File: src/rtl/fib_pkg.sv
// Shared definitions for the forward/reverse Fibonacci-style accumulator.
package fib_pkg;

  typedef enum logic [1:0] {
    IDLE = 2'd0,
    FWD  = 2'd1,
    REV  = 2'd2,
    DONE = 2'd3
  } fib_state_t;

  localparam int FIB_WIDTH = 16;
  localparam int FIB_LIMIT = 300;
  localparam int FIB_DEPTH = 32;

endpackage

File: src/rtl/sel_lifo.sv
// 1-bit-wide stack recording the selector history of the forward phase.
module sel_lifo #(
  parameter int DEPTH = 32
) (
  input  logic                       clk,
  input  logic                       rst,
  input  logic                       clear,
  input  logic                       push,
  input  logic                       pop,
  input  logic                       din,
  output logic                       dout,
  output logic [$clog2(DEPTH+1)-1:0] count
);

  localparam int CW = $clog2(DEPTH + 1);
  localparam int AW = (DEPTH > 1) ? $clog2(DEPTH) : 1;

  logic          mem_q [DEPTH];
  logic [CW-1:0] count_q;

  // Occupancy: push and pop are never requested together by the controller.
  always_ff @(posedge clk) begin
    if (rst || clear) begin
      count_q <= '0;
    end else if (push) begin
      count_q <= count_q + CW'(1);
    end else if (pop) begin
      count_q <= count_q - CW'(1);
    end
  end

  // Storage holds data only, so it carries no reset.
  always_ff @(posedge clk) begin
    if (push) begin
      mem_q[AW'(count_q)] <= din;
    end
  end

  assign dout  = mem_q[AW'(count_q - CW'(1))];
  assign count = count_q;

endmodule

File: src/rtl/fib_unwind.sv
// Runs the bounded accumulator forward, then undoes every step using the
// recorded selector bits so that x, y, i and j return to zero.
module fib_unwind
  import fib_pkg::*;
#(
  parameter int WIDTH = FIB_WIDTH,
  parameter int LIMIT = FIB_LIMIT,
  parameter int DEPTH = FIB_DEPTH
) (
  input  logic                       clk,
  input  logic                       rst,
  input  logic                       start,
  input  logic                       selector,
  output logic [WIDTH-1:0]           x,
  output logic [WIDTH-1:0]           y,
  output logic [WIDTH-1:0]           i,
  output logic [WIDTH-1:0]           j,
  output logic [$clog2(DEPTH+1)-1:0] depth,
  output logic                       busy,
  output logic                       done
);

  localparam int               CW      = $clog2(DEPTH + 1);
  localparam logic [WIDTH-1:0] LIMIT_W = WIDTH'(LIMIT);
  localparam logic [CW-1:0]    DEPTH_C = CW'(DEPTH);
  localparam logic [WIDTH-1:0] ONE     = WIDTH'(1);
  localparam logic [WIDTH-1:0] TWO     = WIDTH'(2);

  fib_state_t       state_q, state_d;
  logic [WIDTH-1:0] x_q, x_d, y_q, y_d, i_q, i_d, j_q, j_d;
  logic             busy_q, busy_d, done_q, done_d;
  logic             lifo_push, lifo_pop, lifo_clear, lifo_dout;
  logic [CW-1:0]    lifo_count;

  sel_lifo #(.DEPTH(DEPTH)) u_lifo (
    .clk   (clk),
    .rst   (rst),
    .clear (lifo_clear),
    .push  (lifo_push),
    .pop   (lifo_pop),
    .din   (selector),
    .dout  (lifo_dout),
    .count (lifo_count)
  );

  // Next-state and step arithmetic; a reverse pop subtracts exactly what the
  // matching forward step added, using the pre-decrement x and y.
  always_comb begin
    state_d    = state_q;
    x_d        = x_q;
    y_d        = y_q;
    i_d        = i_q;
    j_d        = j_q;
    busy_d     = busy_q;
    done_d     = done_q;
    lifo_push  = 1'b0;
    lifo_pop   = 1'b0;
    lifo_clear = 1'b0;
    case (state_q)
      IDLE, DONE: begin
        if (start) begin
          state_d    = FWD;
          x_d        = '0;
          y_d        = '0;
          i_d        = '0;
          j_d        = '0;
          busy_d     = 1'b1;
          done_d     = 1'b0;
          lifo_clear = 1'b1;
        end
      end
      FWD: begin
        if ((j_q < LIMIT_W) && (lifo_count < DEPTH_C)) begin
          x_d       = x_q + ONE;
          y_d       = y_q + ONE;
          i_d       = i_q + x_q + ONE;
          j_d       = j_q + y_q + (selector ? ONE : TWO);
          lifo_push = 1'b1;
        end else begin
          state_d = REV;
        end
      end
      REV: begin
        if (lifo_count != '0) begin
          x_d      = x_q - ONE;
          y_d      = y_q - ONE;
          i_d      = i_q - x_q;
          j_d      = j_q - y_q - (lifo_dout ? {WIDTH{1'b0}} : ONE);
          lifo_pop = 1'b1;
        end else begin
          state_d = DONE;
          busy_d  = 1'b0;
          done_d  = 1'b1;
        end
      end
      default: begin
        state_d = IDLE;
        busy_d  = 1'b0;
        done_d  = 1'b0;
      end
    endcase
  end

  // State, accumulators and registered status flags.
  always_ff @(posedge clk) begin
    if (rst) begin
      state_q <= IDLE;
      x_q     <= '0;
      y_q     <= '0;
      i_q     <= '0;
      j_q     <= '0;
      busy_q  <= 1'b0;
      done_q  <= 1'b0;
    end else begin
      state_q <= state_d;
      x_q     <= x_d;
      y_q     <= y_d;
      i_q     <= i_d;
      j_q     <= j_d;
      busy_q  <= busy_d;
      done_q  <= done_d;
    end
  end

  assign x     = x_q;
  assign y     = y_q;
  assign i     = i_q;
  assign j     = j_q;
  assign depth = lifo_count;
  assign busy  = busy_q;
  assign done  = done_q;

endmodule

File: config.mk
export PLATFORM = ihp-sg13g2
export DESIGN_NAME = fib_unwind
export DESIGN_NICKNAME = d
export VERILOG_FILES = /design/src/rtl/fib_pkg.sv /design/src/rtl/sel_lifo.sv /design/src/rtl/fib_unwind.sv
export SDC_FILE = /design/constraint.sdc
export NUM_CORES = 1
export LEC_CHECK = 0
export ABC_CLOCK_PERIOD_IN_PS = 3500
export BUFFER_PORTS_ARGS = -buffer_cell sg13g2_buf_2
export CAP_MARGIN = 20
export CORE_MARGIN = 20
export CORE_UTILIZATION = 57
export CTS_BUF_LIST = sg13g2_buf_8 sg13g2_buf_16
export DETAILED_ROUTE_END_ITERATION = 8
export GPL_ROUTABILITY_DRIVEN = 0
export GPL_TIMING_DRIVEN = 0
export PLACE_DENSITY = 0.84
export SLEW_MARGIN = 0
export SYNTH_ARGS = -nofsm -noshare
export SYNTH_HDL_FRONTEND = slang
export SYNTH_SLANG_ARGS = --single-unit
File: constraint.sdc
create_clock -name clk -period 3.5 [get_ports clk]
set_input_delay 0.35 -clock clk [delete_from_list [all_inputs] [get_ports clk]]
set_output_delay 0.35 -clock clk [all_outputs]
set_load 0.05 [all_outputs]
==> implementation parameters <==
Parameter                              Value

Run status
  Result of the run    complete, but fails checks
  Failing checks    max-fanout violations

CTS
  TritonCTS Buffers    17
  Post-CTS Setup Inserts    0
  Num Clock Sinks    106
  H-tree lvl count    4
  Count of hold-fix buffers inserted at cts    0
  Clock slew at reported path FFs    0.03 ns
  Root Buffer Master    sg13g2_buf_8
  Worst-case clock buffer depth    2
  TritonCTS clock tree    done
  Clock Latency Late Sink    0.31 ns
  Post-cts repair resize count    1

Drt
  DR pass1 iterations    5
  Vias after detailed routing    11900
  Initial detailed-routing violation count    966
  Routed wire length per instance    28.4 um
  Residual DRC count    0
  Via density per instance    6.71
  Antenna viol nets, final    0
  Wirelength, routed    50500 um

Place
  Port buffer count    74
  Placed wire-length estimate after detailed placement    39800 um
  Dpl cell area    0.0207 mm^2
  Placed cell count    1754

Worst setup path
  Critical path class    flop to flop
  Dominant cell type by count on the critical path    sg13g2_buf_1
  WP data required    3.66 ns
  Reg2reg end    x[12]$_SDFFE_PP0P_
  Register-to-Register Setup Slack    0.17 ns
  Cell-by-cell trace of the critical path    buf_8 > buf_1 > or2_1 > buf_2 > buf_1 > nor3_1 > inv_1 > nor3_2 > or3_1 > buf_2 > buf_1 > buf_2 > buf_1 > buf_2 > buf_2 > buf_1 > buf_1 > nand2_1 > a21oi_1
  Maximum fanout count along the critical path    8
  Startpoint kind of the worst setup timing path    flop
  Critical path's slowest cell    sg13g2_buf_1
  Launch point of the worst reg-to-reg path    u_lifo.count[1]$_SDFFE_PP0P_
  Source of the critical timing path    u_lifo.count[1]$_SDFFE_PP0P_
  Crit path arrival time    3.49 ns
  Number of cells traversed by the worst register-to-register path    19
  Critical Path Max Stage Delay    0.26 ns
  Nature of the critical path endpoint    flop
  Critical path destination    x[12]$_SDFFE_PP0P_

Global route
  Metal3 capacity usage during global routing    0.227
  Largest net degree at the start of global routing    17
  Via count of the first global-routing pass    11000
  Leftover overflow at the end of global routing    0
  Antenna violations before repair    0
  Metal4 track utilization from global routing    0.0228
  First-pass GRT wire length    76300 um
  Layer with the highest usage    Metal2
  Overall track demand over capacity in global routing    0.137
  Grt Metal2 use    0.308

Cells and area
  Inserted Diodes    0
  Filler cell count    1629
  Final Instance Area    0.0215 mm^2
  Ratio of cells with drive above 1 in the final layout    0.0833
  Final core utilization    0.689
  Cell Count, Final, Fillers Out    1777
  Synth-to-layout area growth    16.3%
  Final nets    1777

Floorplan
  # IOs    76
  Die outline area    0.0485 mm^2
  Tapcell Cnt    0
  Die width    220 um
  Chip height    220 um
  Initial standard-cell utilization of the core    0.592
  Placeable core region    0.0312 mm^2
  Total number of placement rows    46

Timing
  Final max-slew violation count    0
  Max-fanout violation count    1
  Actual slew at the worst max-slew pin    0.458 ns
  Final setup violating endpoints    0
  Post-route fraction of the period consumed by the critical path    0.951
  Top achievable clock speed    300 MHz
  Final number of hold-violating endpoints    0
  Worst relative slew slack    0.817
  WHS    0.318 ns
  Time the worst path needs with I/O delays and setup    3.33 ns
  RSZ-0062 raised after global routing    false
  Maximum clock skew at final layout    0.00848 ns

Job
  Max Cap Viol    0

Power
  Worst ir drop on vdd    0.00709 V
  Total power per unit cell area    367 mW/mm^2
  Static power due to leakage    0.714 uW
  Final Total Pwr    7900 uW

Logic synthesis
  Synthesized area divided by synthesized cell count    12.6 um^2
  Sequential share of the synthesized area    0.281
  Netlist cell types    36
  Summed instance area of the synthesized netlist    0.0185 mm^2
  Synth Warn #    1
  Post-synthesis sequential element count    106
  Number of instances in the synthesized netlist    1467

Hold path
  Hold/Removal Path Class    flop to flop
  Hold Crit Start    u_lifo.mem_q[10]$_DFFE_PP_
==> worst max-delay path: cells and delay by family, from the launching register on <==
kind,cells,cell delay [ns]
compound gates,1,0.11
buf+inv,13,2.07
flops,1,0.20
simple gates,5,0.82
==> layer usage <==
metal,vias to the layer above,routed length [um]
Metal5,-,587
Metal4,71,6040
Metal3,865,22700
Metal2,5292,21200
Metal1,5702,-
==> report_power, final <==
part	internal, uW	switching [uW]	total (uW)
registers	1970	106	2080
logic	1660	3090	4750
clock network	691	383	1070
total	4320	3580	7900
==> through the flow <==
stage	setup slack (ns)	setup TNS (ns)
floorplan	1.24	0
finish	0.170	0
CTS	0.00452	0
global placement	0.978	0
detailed placement	-0.0430	-0.0684
global route	0.00182	0
==> cells in the mapped netlist <==
master             n  area share
sg13g2_nor2_1    189       0.074
sg13g2_o21ai_1   144       0.071
sg13g2_a21oi_1   124       0.061
sg13g2_nand2_1   119       0.047
sg13g2_buf_1     114       0.045
sg13g2_dfrbpq_1  106        0.28
sg13g2_nor3_1     66       0.032
sg13g2_a22oi_1    57       0.033
sg13g2_xnor2_1    54       0.042
sg13g2_mux2_1     53       0.052
sg13g2_inv_1      51       0.015
sg13g2_nand2b_1   46       0.023
sg13g2_a221oi_1   43       0.034
sg13g2_nand3_1    36       0.018
sg13g2_nor2b_1    32       0.016
sg13g2_and2_1     29       0.014
sg13g2_a21o_1     28       0.019
sg13g2_buf_2      25       0.012
sg13g2_nor4_1     22       0.013
sg13g2_xor2_1     22       0.017
sg13g2_or2_1      21       0.010
sg13g2_nand4_1    15      0.0088
sg13g2_or3_1      14      0.0096
sg13g2_buf_4      10      0.0079
sg13g2_and3_1      7      0.0048
sg13g2_buf_8       7      0.0089
sg13g2_and4_1      6      0.0047
sg13g2_or4_1       6      0.0047
sg13g2_nand3b_1    5      0.0034
sg13g2_mux4_1      4      0.0082
sg13g2_a21oi_2     3      0.0024
sg13g2_nor3_2      3      0.0026
sg13g2_nor2b_2     2      0.0014
sg13g2_nor4_2      2      0.0024
sg13g2_or2_2       1     0.00059
sg13g2_tiehi       1     0.00039
==> cells in the final DEF (no fill, tap or decap), types with 6 or more instances in the layout <==
cell and n:
sg13g2_a21o_1 28, sg13g2_a21oi_1 124, sg13g2_a221oi_1 43, sg13g2_a22oi_1 57, sg13g2_and2_1 29, sg13g2_and3_1 7, sg13g2_and4_1 6, sg13g2_buf_1 219
sg13g2_buf_16 16, sg13g2_buf_2 102, sg13g2_buf_4 10, sg13g2_buf_8 8, sg13g2_dfrbpq_1 106, sg13g2_inv_1 57, sg13g2_mux2_1 53, sg13g2_nand2_1 119
sg13g2_nand2b_1 46, sg13g2_nand3_1 36, sg13g2_nand4_1 15, sg13g2_nor2_1 189, sg13g2_nor2b_1 32, sg13g2_nor3_1 65, sg13g2_nor4_1 22, sg13g2_o21ai_1 144
sg13g2_or2_1 21, sg13g2_or3_1 14, sg13g2_or4_1 6, sg13g2_tiehi 106, sg13g2_xnor2_1 54, sg13g2_xor2_1 22
==> cell families (layout without fill, tap and decap cells) <==
kind of cell,after synthesis,after routing,synth area share
other,1,106,0.000393
and+or+nand+nor,621,621,0.290
xor gates and xnor gates,76,76,0.0597
muxes,57,57,0.0603
DFF,106,106,0.281
buffers and inverters,207,412,0.0888
AOI/OAI and AO/OA,399,399,0.220
==> how the worst min path moves through the flow <==
stage / endpoint / depth (start not counted) / slack [ns]
final: u_lifo.mem_q[10]$_DFFE_PP_ / 1 / 0.32
after global routing: busy$_SDFFE_PP0P_ / 3 / 0.32
after CTS: busy$_SDFFE_PP0P_ / 3 / 0.31
after detailed placement: u_lifo.mem_q[19]$_DFFE_PP_ / 1 / 0.31
after global placement: u_lifo.mem_q[14]$_DFFE_PP_ / 1 / 0.31
after floorplan: u_lifo.mem_q[0]$_DFFE_PP_ / 1 / 0.30
==> cell type report <==
| class | count | area (um^2) | share of cell area |
|---|---|---|---|
| inverter | 51 | 278 | 0.0129 |
| clock buffer | 17 | 749 | 0.0348 |
| sequential | 106 | 5190 | 0.241 |
| buffer | 156 | 1370 | 0.0635 |
| tie | 106 | 769 | 0.0358 |
| timing repair buffer | 182 | 1460 | 0.0678 |
| clock inverter | 6 | 32.7 | 0.00152 |
| multi-input combinational | 1153 | 11700 | 0.542 |
==> sequential cells by signal, summed over array words and instances, names as in the netlist <==
register and flops:
busy 1, done 1, i 16, j 16, state_q 2, u_lifo.count 6, u_lifo.mem_q 32, x 16
y 16
Power figures use the tool's default switching activity.
